[config.mk]
export PLATFORM = ihp-sg13g2
export DESIGN_NAME = ysyx_22040237_mcyc_ctrl
export DESIGN_NICKNAME = d
export VERILOG_FILES = /design/src/rtl/ysyx_22040237_mcyc_ctrl.sv
export SDC_FILE = /design/constraint.sdc
export NUM_CORES = 1
export LEC_CHECK = 0
export ABC_AREA = 1
export BUFFER_PORTS_ARGS = -buffer_cell sg13g2_buf_4
export CELL_PAD_IN_SITES_DETAIL_PLACEMENT = 1
export CELL_PAD_IN_SITES_GLOBAL_PLACEMENT = 1
export CORE_ASPECT_RATIO = 2
export CORE_MARGIN = 22
export CORE_UTILIZATION = 41
export DETAILED_ROUTE_END_ITERATION = 10
export PLACE_DENSITY_LB_ADDON = 0.1
export SYNTH_ARGS = -nofsm -noshare
export SYNTH_HDL_FRONTEND = slang
export SYNTH_SLANG_ARGS = --single-unit
[constraint.sdc]
create_clock -name clk -period 2.78 [get_ports clk]
set_input_delay 0.695 -clock clk [delete_from_list [all_inputs] [get_ports clk]]
set_output_delay 0.695 -clock clk [all_outputs]
set_load 0.02 [all_outputs]
[src/rtl/ysyx_22040237_mcyc_ctrl.sv]
// Multi-cycle sequencer for the RV64 core datapath.
// Owns pc and the instruction register, runs the fetch and data-memory
// valid/ready handshakes, and walks the combinational decoder/ALU through
// FETCH -> WAIT_I -> DECODE -> EXEC -> (MEM -> WAIT_D) -> WB.
// Register-file writes and pc updates happen once per instruction, in WB.
// ebreak parks the core in HALT; faults park it in TRAP with a reason code.
module ysyx_22040237_mcyc_ctrl #(
    parameter logic [63:0] RESET_PC = 64'h8000_0000,
    parameter logic [7:0]  TIMEOUT  = 8'd255
) (
    input  logic        clk,
    input  logic        rst,
    // instruction fetch port
    output logic        if_req_valid,
    input  logic        if_req_ready,
    output logic [63:0] if_addr,
    input  logic        if_resp_valid,
    input  logic [31:0] if_resp_inst,
    // decoder / ALU interface
    output logic [31:0] ir,
    output logic [63:0] pc,
    input  logic        dec_invalid,
    input  logic        dec_ebreak,
    input  logic        dec_jump,
    input  logic        dec_rd_w_en,
    input  logic        dec_mem_en,
    input  logic        dec_mem_wr,
    input  logic [63:0] jump_target,
    // data memory port
    output logic        mem_req_valid,
    output logic        mem_req_we,
    input  logic        mem_req_ready,
    input  logic        mem_resp_valid,
    // write-back strobe and status
    output logic        rf_we,
    output logic        halt,
    output logic        trap,
    output logic [2:0]  trap_code,
    output logic [63:0] cycle_cnt,
    output logic [63:0] instret_cnt
);

    typedef enum logic [3:0] {
        ST_FETCH  = 4'd0,
        ST_WAIT_I = 4'd1,
        ST_DECODE = 4'd2,
        ST_EXEC   = 4'd3,
        ST_MEM    = 4'd4,
        ST_WAIT_D = 4'd5,
        ST_WB     = 4'd6,
        ST_HALT   = 4'd7,
        ST_TRAP   = 4'd8
    } state_t;

    localparam logic [2:0] CODE_INVALID    = 3'd1;
    localparam logic [2:0] CODE_FETCH_TMO  = 3'd2;
    localparam logic [2:0] CODE_LOAD_TMO   = 3'd3;
    localparam logic [2:0] CODE_MISALIGNED = 3'd4;

    state_t      state_r;
    logic [63:0] pc_r;
    logic [31:0] ir_r;
    logic        if_req_valid_r;
    logic        mem_req_valid_r;
    logic        mem_req_we_r;
    logic        rf_we_r;
    logic        halt_r;
    logic        trap_r;
    logic [2:0]  trap_code_r;
    logic [63:0] cycle_cnt_r;
    logic [63:0] instret_cnt_r;
    logic [7:0]  wdog_r;

    logic [63:0] target_s;
    logic        misalign_s;
    logic [63:0] pc_next_s;
    logic        wb_we_s;
    logic [7:0]  wdog_inc_s;
    logic        wdog_expire_s;
    logic        running_s;

    // Next-pc, write-back qualification and watchdog expiry helpers
    always_comb begin
        // jalr-style target: bit 0 is always dropped
        target_s      = jump_target & ~64'd1;
        // a taken jump must land on a 4-byte boundary
        misalign_s    = dec_jump & target_s[1];
        if (dec_jump) begin
            pc_next_s = target_s;
        end else begin
            pc_next_s = pc_r + 64'd4;
        end
        // the write strobe is suppressed when WB will trap instead of retire
        wb_we_s       = dec_rd_w_en & ~misalign_s;
        wdog_inc_s    = wdog_r + 8'd1;
        wdog_expire_s = (wdog_inc_s == TIMEOUT);
        running_s     = (state_r != ST_HALT) && (state_r != ST_TRAP);
    end

    // Sequencer FSM with registered handshake outputs, strobes and counters
    always_ff @(posedge clk) begin
        if (rst) begin
            state_r         <= ST_FETCH;
            pc_r            <= RESET_PC;
            ir_r            <= 32'd0;
            if_req_valid_r  <= 1'b1;
            mem_req_valid_r <= 1'b0;
            mem_req_we_r    <= 1'b0;
            rf_we_r         <= 1'b0;
            halt_r          <= 1'b0;
            trap_r          <= 1'b0;
            trap_code_r     <= 3'd0;
            cycle_cnt_r     <= 64'd0;
            instret_cnt_r   <= 64'd0;
            wdog_r          <= 8'd0;
        end else begin
            // rf_we is a single-cycle pulse; the watchdog restarts on every
            // state entry and only the wait states keep it counting
            rf_we_r <= 1'b0;
            wdog_r  <= 8'd0;
            if (running_s) begin
                cycle_cnt_r <= cycle_cnt_r + 64'd1;
            end
            case (state_r)
                ST_FETCH: begin
                    if (if_req_ready) begin
                        if_req_valid_r <= 1'b0;
                        state_r        <= ST_WAIT_I;
                    end
                end
                ST_WAIT_I: begin
                    if (if_resp_valid) begin
                        ir_r    <= if_resp_inst;
                        state_r <= ST_DECODE;
                    end else if (wdog_expire_s) begin
                        trap_r      <= 1'b1;
                        trap_code_r <= CODE_FETCH_TMO;
                        state_r     <= ST_TRAP;
                    end else begin
                        wdog_r <= wdog_inc_s;
                    end
                end
                ST_DECODE: begin
                    // an invalid encoding wins over ebreak
                    if (dec_invalid) begin
                        trap_r      <= 1'b1;
                        trap_code_r <= CODE_INVALID;
                        state_r     <= ST_TRAP;
                    end else if (dec_ebreak) begin
                        halt_r  <= 1'b1;
                        state_r <= ST_HALT;
                    end else begin
                        state_r <= ST_EXEC;
                    end
                end
                ST_EXEC: begin
                    if (dec_mem_en) begin
                        mem_req_valid_r <= 1'b1;
                        mem_req_we_r    <= dec_mem_wr;
                        state_r         <= ST_MEM;
                    end else begin
                        // operands are stable since DECODE, so the WB strobe
                        // can be registered on the way in
                        rf_we_r <= wb_we_s;
                        state_r <= ST_WB;
                    end
                end
                ST_MEM: begin
                    if (mem_req_ready) begin
                        mem_req_valid_r <= 1'b0;
                        mem_req_we_r    <= 1'b0;
                        if (mem_req_we_r) begin
                            // stores need no response
                            rf_we_r <= wb_we_s;
                            state_r <= ST_WB;
                        end else begin
                            state_r <= ST_WAIT_D;
                        end
                    end
                end
                ST_WAIT_D: begin
                    if (mem_resp_valid) begin
                        rf_we_r <= wb_we_s;
                        state_r <= ST_WB;
                    end else if (wdog_expire_s) begin
                        trap_r      <= 1'b1;
                        trap_code_r <= CODE_LOAD_TMO;
                        state_r     <= ST_TRAP;
                    end else begin
                        wdog_r <= wdog_inc_s;
                    end
                end
                ST_WB: begin
                    if (misalign_s) begin
                        trap_r      <= 1'b1;
                        trap_code_r <= CODE_MISALIGNED;
                        state_r     <= ST_TRAP;
                    end else begin
                        pc_r           <= pc_next_s;
                        instret_cnt_r  <= instret_cnt_r + 64'd1;
                        if_req_valid_r <= 1'b1;
                        state_r        <= ST_FETCH;
                    end
                end
                ST_HALT: begin
                    state_r <= ST_HALT;
                end
                ST_TRAP: begin
                    state_r <= ST_TRAP;
                end
                default: begin
                    // unreachable encoding: restart cleanly at a fetch
                    if_req_valid_r  <= 1'b1;
                    mem_req_valid_r <= 1'b0;
                    mem_req_we_r    <= 1'b0;
                    state_r         <= ST_FETCH;
                end
            endcase
        end
    end

    assign if_req_valid  = if_req_valid_r;
    assign if_addr       = pc_r;
    assign pc            = pc_r;
    assign ir            = ir_r;
    assign mem_req_valid = mem_req_valid_r;
    assign mem_req_we    = mem_req_we_r;
    assign rf_we         = rf_we_r;
    assign halt          = halt_r;
    assign trap          = trap_r;
    assign trap_code     = trap_code_r;
    assign cycle_cnt     = cycle_cnt_r;
    assign instret_cnt   = instret_cnt_r;

endmodule

==> results of run 1 <==
-- power by group --
part	internal, mW	switching [mW]
clock	2.15	1.13
combinational	0.373	0.546
sequential	5.01	0.0901
-- worst min-delay path by stage --
| stage | endpoint |
|---|---|
| 2_1_floorplan | wdog_r[0] |
| 3_3_place_gp | wdog_r[0] |
| 4_1_cts | ir[9] |
| 6_report | ir[9] |
| 5_1_grt | ir[3] |
| 3_5_place_dp | ir[24] |
-- layer usage --
metal   share of wire (%)  wire, um
Metal3                 42     29400
Metal5              0.010         7
Metal4                2.9      2053
Metal2                 55     38650
-- layout make-up --
class	count	area, sq um
Clock buffer	41	1860
Tie cell	246	1785
Timing Repair Buffer	549	6980
Sequential cell	244	11960
Clock inverter	1	10.89
Multi-Input combinational cell	1073	9820
Fill cell	4083	24520
Inverter	248	1363
-- kinds of logic after synthesis --
logic type | count (synthesis) | synth area share [%]
simple gates | 716 | 26.10
flops | 244 | 49.52
xor+xnor | 13 | 0.7817
buf+inv | 386 | 9.966
other cells | 2 | 0.06013
compound gates | 344 | 13.58
-- repair_timing --
item,CTS,global route
setup buffers,0,29
resized for setup,0,15
endpoints found under the setup margin,0,24
hold endpoints to repair,0,0
-- Yosys cell counts, types with 14 or more instances --
master             n  share of area [%]
sg13g2_inv_1     244                5.5
sg13g2_dfrbpq_1  244                 50
sg13g2_nor3_2     20                1.4
sg13g2_a21oi_1   177                6.7
sg13g2_nand2b_1   14               0.53
sg13g2_nor4_1     19               0.86
sg13g2_nand2_1   145                4.4
sg13g2_nor3_1    125                4.7
sg13g2_nand4_1    48                2.2
sg13g2_nand3_1    85                3.2
sg13g2_o21ai_1   101                3.8
sg13g2_nor2b_1    30                1.1
sg13g2_buf_1     133                4.0
sg13g2_a22oi_1    54                2.4
sg13g2_nor2_1    180                5.4
-- flip-flops by register name, summed over array words and instances (netlist names) --
| register | count |
|---|---|
| halt | 1 |
| cycle_cnt | 64 |
| trap_code | 3 |
| wdog_r | 8 |
| trap | 1 |
| rf_we | 1 |
| ir | 32 |
| instret_cnt | 64 |
| mem_req_valid | 1 |
| state_r | 4 |
| if_addr | 63 |
| if_req_valid | 1 |
| mem_req_we | 1 |
-- worst max-delay path, stage by stage, from the launching register on --
cell and delay, ps:
sg13g2_dfrbpq_1 210, sg13g2_inv_2 70, sg13g2_nor2_1 60, sg13g2_nand3_1 100, sg13g2_nand2_2 90, sg13g2_nor3_2 100, sg13g2_nor2b_2 150, sg13g2_nand2_1 60
sg13g2_inv_1 70, sg13g2_nand3b_1 90, sg13g2_inv_1 60, sg13g2_nand2_2 80, sg13g2_nor3_2 150, sg13g2_nand4_1 210, sg13g2_nor2_2 120, sg13g2_nand2_1 110
sg13g2_nor2b_2 100, sg13g2_buf_1 90, sg13g2_inv_1 60, sg13g2_nor2b_2 70, sg13g2_nand2_1 90, sg13g2_nor2b_2 80, sg13g2_inv_1 60, sg13g2_o21ai_1 110
sg13g2_a21oi_1 60
==> results.rst, run 1 <==
.. list-table::
   :header-rows: 1

   * - Metric
     - Value
   * - Count of antenna diodes in the layout
     - 0
   * - Final RePlAce weighted congestion
     - about 0.57
   * - Final setup TNS
     - 0 ps
   * - Category of the worst setup path launch point
     - flop
   * - Antenna violations before repair
     - 0
   * - Clock tree root driver cell
     - sg13g2_buf_16
   * - Count of endpoints failing setup in the final report
     - 0
   * - DPL Wire Length
     - 58150 um
   * - DRT Wirelength
     - between 70000 and 80000 um
   * - Min cycle time layout
     - 2582 ps
   * - Clock tree from TritonCTS
     - done
   * - R2R Setup Slk
     - 200 ps
   * - Unrepaired setup endpoints after global routing
     - true
   * - Wirelength per Cell
     - approximately 29 um
   * - H-tree levels
     - 3
   * - Initial core utilization
     - 41.41%
   * - MaxCap Viol Count
     - 0
   * - Startpoint of the worst hold path
     - ir[9]
   * - Metal2 Usage GRT
     - between 20% and 30%
   * - Number of flip-flops and latches in the synthesized netlist
     - 244
   * - Pins over their fanout limit
     - 0
   * - Largest net degree at the start of global routing
     - 9
   * - Worst setup path startpoint
     - state_r[2]
   * - Slew HR
     - 82.61%
   * - Core Region
     - 58300 sq um
   * - Crit path arrival time
     - about 2700 ps
   * - Vias after detailed routing
     - about 13k
   * - Via density per instance
     - ~5.6
   * - DP Cell Count
     - 2331
   * - GRT Resource Usage Total
     - 10.88%
   * - Clock latency on the worst-skew pair
     - between 200 and 300 ps
   * - Metal4 routing resource usage after global routing
     - 0.3015%
   * - Areal power density over the cells
     - between 200 and 300 nW/um^2
   * - Fraction of the core area covered by cells at the end of the flow
     - 57.94%
   * - Maximum frequency from static timing analysis
     - 0.3874 GHz
   * - Most heavily used metal layer in global routing
     - Metal2
   * - Worst hold path depth
     - 2
   * - Setup slack of the critical path after layout
     - 198.4 ps
   * - Clk slew on worst S/H paths
     - 30 ps
   * - DRC violations left
     - 0
   * - Count of buffers inserted at the top-level ports
     - between 400 and 500
   * - Worst Setup EP
     - cycle_cnt[43]
   * - Number of hold violations in the final report
     - 0
   * - Cell count after synthesis
     - 1705
   * - Number of clock sinks seen by CTS
     - 244
   * - Cell area after synthesis
     - between 20000 and 25000 sq um
   * - Final hold slack
     - 285.0 ps
   * - Drt first-iter violations
     - 733
   * - Slew of the pin with the lowest slew margin
     - 436.1 ps
   * - Run status
     - complete, no violations
   * - Total Power Consumption
     - a little over 9 mW
   * - Maximum fanout along the worst path
     - 4
   * - Std-Cell Rows
     - 90
   * - Fraction of the yosys area taken by sequential cells
     - 49.52%
   * - Tapcell count
     - 0
   * - Overall die area
     - around 83000 sq um
   * - Number of nets at the end of the flow
     - between 2k and 3k
   * - Most common cell after layout, fill and taps aside
     - sg13g2_buf_4
   * - Worst Skew
     - 5.857 ps
   * - Average cell area after synthesis
     - ~14 sq um
   * - Iteration count of the initial detailed-routing pass
     - 7
   * - Type of element capturing the critical path
     - flop
   * - Clock buffers created by TritonCTS
     - 40
   * - Total leakage power
     - approximately 1500 nW
   * - Type of the worst min-delay path
     - flop to flop
   * - Length in cells of the worst reg-to-reg path
     - 24
   * - Worst reg2reg startpoint
     - state_r[2]
   * - Fraction of layout cells with a size suffix above 1
     - 21.61%
   * - Wire length of the first global-routing pass
     - 102300 um
   * - Most used cells in the layout excluding fill and tap cells
     - 405 x sg13g2_buf_4, 244 x sg13g2_tiehi, 243 x sg13g2_inv_1
   * - Number of library cell types mapped by synthesis
     - 36
   * - Horizontal extent of the die
     - 215.6 um
   * - Non-Filler Cell Area, Final
     - 33780 sq um
   * - Worst setup path category
     - flop to flop
   * - Die extent in y
     - 387.2 um
   * - Grt Metal3 use
     - 15.60%
   * - Number of placed I/O pins
     - 405
   * - Final period utilization
     - 92.86%
   * - Final number of max-transition violations
     - 0
   * - CTS hold repair buffers
     - 0
   * - Worst setup timing slack at the placement stage
     - -39.37 ps
   * - Critical path data required time
     - 2920 ps
   * - Maximum vdd drop
     - 0.005887 V
   * - Relative area change from synthesis to final layout
     - 39.91%
   * - Placed standard-cell area
     - 31600 sq um
   * - CTS max path bufs
     - 3
   * - Final non-filler cell total
     - 2402
   * - Post-synth top flop
     - sg13g2_dfrbpq_1
   * - Number of global-route vias before repair
     - 13.49k
   * - Leftover overflow at the end of global routing
     - 0
   * - Antenna violation net count after detailed routing
     - 0
   * - Warning count from the yosys run
     - 1
   * - Endpoint of the most critical register-to-register path
     - cycle_cnt[43]
No activity file was read; power rests on OpenSTA's default activity.
==> run 2, diff against run 1 <==
ABC_AREA = 0   (was 1)
CORE_UTILIZATION = 42   (was 41)
==> run 2 against run 1 <==
- register-to-register slack better by 460 ps
- maximum frequency is 22% higher
- global-route usage is 0.36 points higher
- final cell count is 4.5% lower
- sequential cell count stayed put
- via count is 2.3% higher
- hold slack better by 13 ps
- setup slack better by 460 ps
==> results.rst, run 2 <==
.. list-table::
   :header-rows: 1

   * - Metric
     - Value
   * - Clock tree from TritonCTS
     - done
   * - Startpoint of the worst hold path
     - ir[2]
   * - Fraction of the yosys area taken by sequential cells
     - 46.46% (-3.1 points)
   * - Pins over their fanout limit
     - 0 (unchanged)
   * - Relative area change from synthesis to final layout
     - 33.84%
   * - Synth top cells by count
     - 244 x sg13g2_dfrbpq_1, 190 x sg13g2_nor2_1, 170 x sg13g2_nand2_1
   * - Final period utilization
     - 76.41% (-16 points)
   * - Xor and xnor fraction of the mapped netlist area
     - 6.094% (+5.3 points)
   * - Cell with the largest stage delay on the worst path
     - sg13g2_nand3_1
   * - Number of hold violations in the final report
     - 0 (unchanged)
   * - Portion of netlist area occupied by mux cells
     - 1.552% (+1.6 points)
   * - Maximum fanout along the worst path
     - 8 (+4)
   * - Run status
     - complete, no violations
   * - Most used cells in the layout excluding fill and tap cells
     - 401 x sg13g2_buf_4, 244 x sg13g2_dfrbpq_1, 244 x sg13g2_tiehi
   * - Min cycle time layout
     - 2124 ps (-457.2 ps)
   * - CTS max path bufs
     - 3 (unchanged)
   * - Largest area contributor in the synthesized netlist
     - sg13g2_dfrbpq_1
   * - Count of antenna diodes in the layout
     - 0 (unchanged)
   * - DP Cell Count
     - 2252 (-3.4%)
   * - Leftover overflow at the end of global routing
     - 0 (unchanged)
   * - Type of element capturing the critical path
     - flop
   * - Warning count from the yosys run
     - 1 (unchanged)
   * - Maximum frequency from static timing analysis
     - 0.4707 GHz (+22%)
   * - Critical path buffer and inverter count
     - 1 (-5)
   * - Wirelength per Cell
     - 32.18 um (+10%)
   * - Final non-filler cell total
     - 2294 (-4.5%)
   * - Setup bufs post-CTS
     - 0 (unchanged)
   * - Antenna violations before repair
     - 0 (unchanged)
   * - Vias after detailed routing
     - 13.65k (+2.3%)
   * - Clock tree root driver cell
     - sg13g2_buf_16
   * - Tapcell count
     - 0 (unchanged)
   * - Total Power Consumption
     - 9.297 mW (about the same)
   * - Maximum single-stage delay on the critical path
     - 420 ps (+210 ps)
   * - Wire length of the first global-routing pass
     - 108800 um (+6.3%)
   * - Number of nets at the end of the flow
     - 2402 (-4.3%)
   * - DRC violations left
     - 0 (unchanged)
   * - Worst setup path category
     - flop to flop
   * - Largest net degree at the start of global routing
     - 9 (unchanged)
   * - Synthesized-area fraction occupied by ao, oa, aoi and oai cells
     - 10.46% (-3.1 points)
   * - Number of flip-flops and latches in the synthesized netlist
     - 244 (unchanged)
   * - Crit path arrival time
     - 2270 ps (-450 ps)
   * - Final number of max-transition violations
     - 0 (unchanged)
   * - Maximum vdd drop
     - 0.008067 V (+37%)
   * - DPL Wire Length
     - 61250 um (+5.3%)
   * - Std-Cell Rows
     - 92 (+2.2%)
   * - CTS hold repair buffers
     - 0 (unchanged)
   * - Dominant combinational cell family by area after synthesis
     - simple AND/OR/NAND/NOR gates
   * - Type of the worst min-delay path
     - flop to flop
   * - Number of placed I/O pins
     - 405 (unchanged)
   * - Core Region
     - 60760 sq um (+4.2%)
   * - Number of library cell types mapped by synthesis
     - 34 (-5.6%)
   * - Clk slew on worst S/H paths
     - 30 ps (about the same)
   * - Area share of the largest cell type after synthesis
     - 46.46% (-3.1 points)
   * - Unrepaired setup endpoints after global routing
     - false
   * - Category of the worst setup path launch point
     - flop
   * - Iteration count of the initial detailed-routing pass
     - 5 (-2)
   * - Worst Skew
     - 8.397 ps (+2.540 ps)
   * - MaxCap Viol Count
     - 0 (unchanged)
   * - Horizontal extent of the die
     - 219.0 um (+1.6%)
   * - Cell area after synthesis
     - 25730 sq um (+6.6%)
   * - Initial core utilization
     - 42.34% (+0.93 points)
   * - Most instantiated library cell after synthesis
     - sg13g2_dfrbpq_1
   * - Average cell area after synthesis
     - 15.27 sq um (+7.8%)
   * - Most common cell after layout, fill and taps aside
     - sg13g2_buf_4
   * - Via density per instance
     - 5.951 (+7.2%)
   * - Areal power density over the cells
     - 270.0 nW/um^2 (-1.9%)
   * - Slew HR
     - 74.52% (-8.1 points)
   * - H-tree levels
     - 3 (unchanged)
   * - Clock latency on the worst-skew pair
     - 270 ps (about the same)
   * - Count of endpoints failing setup in the final report
     - 0 (unchanged)
   * - Post-synth top flop
     - sg13g2_dfrbpq_1
   * - Fillers
     - 4144 (+1.5%)
   * - Synth top area cells
     - sg13g2_dfrbpq_1 46%, sg13g2_nor2_1 5.4%, sg13g2_nand2_1 4.8%
   * - Area share of and/or/nand/nor cells after synthesis
     - 27.55% (+1.5 points)
   * - Crit path max-delay family
     - simple AND/OR/NAND/NOR gates
   * - Clock buffers created by TritonCTS
     - 40 (unchanged)
   * - Drt first-iter violations
     - 872 (+19%)
   * - Overall die area
     - 86290 sq um (+3.4%)
   * - Count of buffers inserted at the top-level ports
     - 401 (unchanged)
   * - DRT Wirelength
     - 73810 um (+5.3%)
   * - Cell count after synthesis
     - 1685 (-1.2%)
   * - Worst reg2reg startpoint
     - state_r[2]
   * - Worst setup path startpoint
     - state_r[2]
   * - Final setup TNS
     - 0 ps (unchanged)
   * - Die extent in y
     - 394.0 um (+1.8%)
   * - Post-CTS resize count
     - 0 (unchanged)
   * - Total leakage power
     - 1646 nW (+9.0%)
   * - Number of clock sinks seen by CTS
     - 244 (unchanged)
   * - Slew of the pin with the lowest slew margin
     - 638.9 ps (+202.8 ps)
   * - Fraction of layout cells with a size suffix above 1
     - 20.01% (-1.6 points)
   * - Antenna violation net count after detailed routing
     - 0 (unchanged)
   * - Final RePlAce weighted congestion
     - 0.6292 (+11%)
   * - Critical path data required time
     - 2920 ps (about the same)
   * - Number of global-route vias before repair
     - 13.80k (+2.3%)
   * - Fraction of the core area covered by cells at the end of the flow
     - 56.67% (-1.3 points)
   * - GRT Resource Usage Total
     - 11.24% (+0.36 points)
   * - Crit-path cells
     - buf_1 > and2_1 > a221oi_1 > nand3_1 > nor4_1 > a21o_1 > a21oi_1
[run 2: cell types whose count changed after synthesis, moves of 23 or more]
cell / delta
sg13g2_nand4_1: +29
sg13g2_nor3_1: -84
sg13g2_nand2_1: +25
sg13g2_a21oi_1: -66
sg13g2_a22oi_1: -29
sg13g2_xor2_1: +51
sg13g2_xnor2_1: +44
sg13g2_and4_1: +23
sg13g2_inv_1: -187
sg13g2_or3_1: +24
sg13g2_buf_1: +33
[run 2: logic make-up after synthesis]
family	count (synthesis)
buf+inv	262
xor+xnor	108
mux	22
other cells	2
simple gates	779
flops	244
compound gates	268
[run 2: final cells by class]
cell class	count	area, sq um	share of cell area (%)
Clock buffer	41	1860	5.401
Timing Repair Buffer	528	6768	19.66
Multi-Input combinational cell	1177	11740	34.11
Inverter	57	310.3	0.9011
Clock inverter	1	10.89	0.03162
Sequential cell	244	11950	34.72
Tie cell	246	1785	5.185
[run 2: report_power, final]
part | switching (mW) | internal (mW)
sequential | 0.0777 | 4.94
combinational | 0.614 | 0.397
clock | 1.12 | 2.15
[run 2: worst reg2reg max path, stage delays in order, from the launching register on]
cell	delay, ps
sg13g2_dfrbpq_1	240
sg13g2_buf_1	170
sg13g2_and2_1	170
sg13g2_a221oi_1	400
sg13g2_nand3_1	420
sg13g2_nor4_1	350
sg13g2_a21o_1	190
sg13g2_a21oi_1	50
[run 2: worst paths after layout]
check | slack [ps] | cells after the start | endpoint
max | 660 | 7 | cycle_cnt[48]
min | 300 | 2 | ir[2]
max reg2reg | 660 | 7 | cycle_cnt[48]
min reg2reg | 300 | 2 | ir[2]
[run 2: layer usage]
metal,share of wire (%),routed length [um],GRT usage (%),vias to the layer above
Metal1,-,-,-,6924
Metal2,54,39660,29.89,6350
Metal3,42,30810,16.12,376
Metal4,4.5,3336,0.5128,2
Metal5,0.0014,1,0,-
[run 2: stage by stage]
stage	setup WS [ps]	cell area, sq um	hold slack (ps)
2_1_floorplan	771.3	27500	318.3
3_3_place_gp	403.1	32560	281.5
3_5_place_dp	352.9	32560	293.2
4_1_cts	640.1	34430	300.2
5_1_grt	487.0	34430	314.6
6_report	655.7	34430	298.2
==> run 3, diff against run 2 <==
CORE_UTILIZATION = 38   (was 42)
clock period = 1.8 ns   (was 2.78 ns; I/O delays follow)
==> run 3 against run 2 <==
- clock skew grew 8.5 ps
- critical path type unchanged
- setup slack lost 550 ps
- power grew 55%
- critical path depth grew 1
- global-route usage shrank 0.58 points
- core utilization shrank 3.8 points
- clock power grew 54%
- maximum frequency grew 25%
- cell area grew 3.5%
- combinational power grew 63%
- count of clock-buffer cells in the layout is the same
- register-to-register slack lost 550 ps
- largest cell class unchanged
==> results.rst, run 3 (same netlist as run 2, synthesis figures left out) <==
.. list-table::
   :header-rows: 1

   * - Metric
     - Value
   * - Run status
     - complete, no violations
   * - Final number of max-transition violations
     - 0 (unchanged)
   * - Fraction of layout cells with a size suffix above 1
     - 22.03% (+2.0 points)
   * - Worst reg2reg startpoint
     - if_addr[8]
   * - Crit path arrival time
     - 1840 ps (-430 ps)
   * - Maximum frequency from static timing analysis
     - 0.5895 GHz (+25%)
   * - Drt first-iter violations
     - 765 (-12%)
   * - Final non-filler cell total
     - 2406 (+4.9%)
   * - DRT Wirelength
     - 77370 um (+4.8%)
   * - Wire length of the first global-routing pass
     - 112300 um (+3.2%)
   * - DRC violations left
     - 0 (unchanged)
   * - Sequential Power Share
     - 53.6% (-0.3 points)
   * - Largest net degree at the start of global routing
     - 9 (unchanged)
   * - R2R Setup Slk
     - 100 ps (-550 ps)
   * - Final RePlAce weighted congestion
     - 0.5881 (-6.5%)
   * - DR WL Metal3
     - 32390 um (+5.1%)
   * - Leftover overflow at the end of global routing
     - 0 (unchanged)
   * - Switch share
     - 19.57% (+0.10 points)
   * - Cell internal power dissipation
     - 11.62 mW (+55%)
   * - Worst setup path category
     - flop to flop
   * - Category of the worst setup path launch point
     - flop
   * - Overall die area
     - 93920 sq um (+8.8%)
   * - Min cycle time layout
     - 1696 ps (-428.0 ps)
   * - Hold EP
     - halt
   * - Number of clock sinks seen by CTS
     - 244 (unchanged)
   * - Worst setup path startpoint
     - if_addr[8]
   * - Clock buffers created by TritonCTS
     - 40 (unchanged)
   * - Die extent in y
     - 412.0 um (+4.6%)
   * - Worst hold path depth
     - 2 (unchanged)
   * - Fillers
     - 4610 (+11%)
   * - Type of element capturing the critical path
     - flop
   * - Count of endpoints failing setup in the final report
     - 0 (unchanged)
   * - Pins over their fanout limit
     - 0 (unchanged)
   * - Std-Cell Rows
     - 97 (+5.4%)
   * - Most common cell after layout, fill and taps aside
     - sg13g2_buf_4
   * - Share of total power in combinational logic
     - 11.4% (+0.5 points)
   * - Wirelength per Cell
     - 32.16 um (about the same)
   * - Via density per instance
     - 5.786 (-2.8%)
   * - Antenna violation net count after detailed routing
     - 0 (unchanged)
   * - Clock latency on the worst-skew pair
     - 280 ps (about the same)
   * - Relative area change from synthesis to final layout
     - 38.50%
   * - Clock Power Share
     - 35.0% (-0.2 points)
   * - Clk slew on worst S/H paths
     - 20 ps (about the same)
   * - Number of hold violations in the final report
     - 0 (unchanged)
   * - Maximum fanout along the worst path
     - 5 (-3)
   * - Type of the worst min-delay path
     - flop to flop
   * - Maximum vdd drop
     - 0.009836 V (+22%)
   * - Antenna violations before repair
     - 0 (unchanged)
   * - Routed Metal2 length
     - 42770 um (+7.8%)
   * - Initial core utilization
     - 38.17% (-4.2 points)
   * - Horizontal extent of the die
     - 228.0 um (+4.1%)
   * - Register cell area after layout
     - 11960 sq um (about the same)
   * - MaxCap Viol Count
     - 0 (unchanged)
   * - Tapcell count
     - 0 (unchanged)
   * - Core Region
     - 67410 sq um (+11%)
   * - Total area of multi-input combinational cells
     - 11780 sq um (+0.26%)
   * - Startpoint of the worst hold path
     - halt
   * - Number of nets at the end of the flow
     - 2514 (+4.7%)
   * - DPL Wire Length
     - 64550 um (+5.4%)
   * - Length in cells of the worst reg-to-reg path
     - 8 (+1)
   * - Number of placed I/O pins
     - 405 (unchanged)
   * - Final hold slack
     - 291.1 ps (-7.125 ps)
   * - Vias after detailed routing
     - 13.92k (+2.0%)
   * - Critical path data required time
     - 1940 ps (-980 ps)
   * - H-tree levels
     - 3 (unchanged)
   * - Total net switching power
     - 2.827 mW (+56%)
   * - DP Cell Count
     - 2353 (+4.5%)
   * - Final setup TNS
     - 0 ps (unchanged)
   * - CTS max path bufs
     - 3 (unchanged)
   * - Worst Skew
     - 16.85 ps (+8.456 ps)
   * - Number of global-route vias before repair
     - 14.12k (+2.3%)
   * - CTS hold repair buffers
     - 0 (unchanged)
   * - Areal power density over the cells
     - 405.4 nW/um^2 (+50%)
   * - Iteration count of the initial detailed-routing pass
     - 5 (unchanged)
   * - Clock tree from TritonCTS
     - done
   * - Endpoint of the most critical register-to-register path
     - if_addr[53]
   * - Total leakage power
     - 2003 nW (+22%)
   * - GRT Resource Usage Total
     - 10.65% (-0.58 points)
   * - Slew HR
     - 82.52% (+8.0 points)
   * - Slew of the pin with the lowest slew margin
     - 438.2 ps (-200.7 ps)
   * - Count of antenna diodes in the layout
     - 0 (unchanged)
   * - Count of buffers inserted at the top-level ports
     - 401 (unchanged)
   * - Clock tree root driver cell
     - sg13g2_buf_16
   * - Final period utilization
     - 94.24% (+18 points)
   * - Most used cells in the layout excluding fill and tap cells
     - 421 x sg13g2_buf_4, 244 x sg13g2_tiehi, 240 x sg13g2_dfrbpq_1
   * - Wire length on Metal4
     - 2184 um (-35%)
==> run 3: cell types whose count changed in the layout (fill, tap and decap cells not counted), moves of 2 or more <==
| cell | previous run | this run |
|---|---|---|
| sg13g2_and4_2 | 0 | 2 |
| sg13g2_dfrbpq_1 | 244 | 240 |
| sg13g2_buf_8 | 1 | 10 |
| sg13g2_buf_1 | 121 | 173 |
| sg13g2_and4_1 | 23 | 21 |
| sg13g2_buf_4 | 401 | 421 |
| sg13g2_dfrbpq_2 | 0 | 4 |
| sg13g2_buf_2 | 5 | 36 |
==> run 3: layout make-up <==
cell class	count	area share (%)
Timing Repair Buffer	640	22.25
Inverter	57	0.8708
Multi-Input combinational cell	1177	33.05
Clock inverter	1	0.03055
Clock buffer	41	5.219
Sequential cell	244	33.57
Tie cell	246	5.011
==> run 3: worst max-delay path by stage <==
| stage | end | cells after the start |
|---|---|---|
| finish | if_addr[53] | 8 |
| global route | cycle_cnt[36] | 10 |
| CTS | instret_cnt[63] | 8 |
| detailed placement | instret_cnt[63] | 9 |
| global placement | instret_cnt[33] | 11 |
| floorplan | instret_cnt[60] | 11 |
==> run 3: what timing repair did <==
| action | in CTS | in global routing |
|---|---|---|
| setup buffers | 3 | 9 |
| setup endpoints to repair | 5 | 47 |
| pin swaps | 3 | 12 |
| gates resized for setup | 3 | 18 |
==> run 3: stage by stage <==
step                power [mW]  setup slack (ps)  util (%)  area (sq um)
floorplan                8.687             36.29         -         27500
global placement         9.404            -142.4     49.83         33590
detailed placement       9.438            -146.0     49.83         33590
CTS                      14.52            0.3437     52.64         35490
global route             14.89            -18.87     52.86         35630
finish                   14.45             103.7     52.86         35630
==> run 3: layer usage <==
| layer | GRT usage, % | vias to the layer above | part of all wire [%] |
|---|---|---|---|
| Metal3 | 15.38 | 293 | 42 |
| Metal2 | 28.35 | 6474 | 55 |
| Metal5 | 0 | - | 0.043 |
| Metal1 | - | 7151 | - |
| Metal4 | 0.2262 | 4 | 2.8 |
==> run 3: worst max-delay path: stages, from the launching register on <==
cell,delay [ps]
sg13g2_dfrbpq_1,220
sg13g2_nand4_1,240
sg13g2_or4_1,290
sg13g2_nor4_2,240
sg13g2_buf_8,160
sg13g2_buf_2,90
sg13g2_nand4_1,130
sg13g2_xor2_1,130
sg13g2_o21ai_1,80
==> run 3: power groups by stage <==
stage	registers, mW	clock network, mW	logic, mW
2_1_floorplan	7.85	0	0.835
3_3_place_gp	7.79	0	1.61
3_5_place_dp	7.80	0	1.64
4_1_cts	7.74	5.13	1.65
5_1_grt	7.75	5.32	1.81
6_report	7.74	5.05	1.65
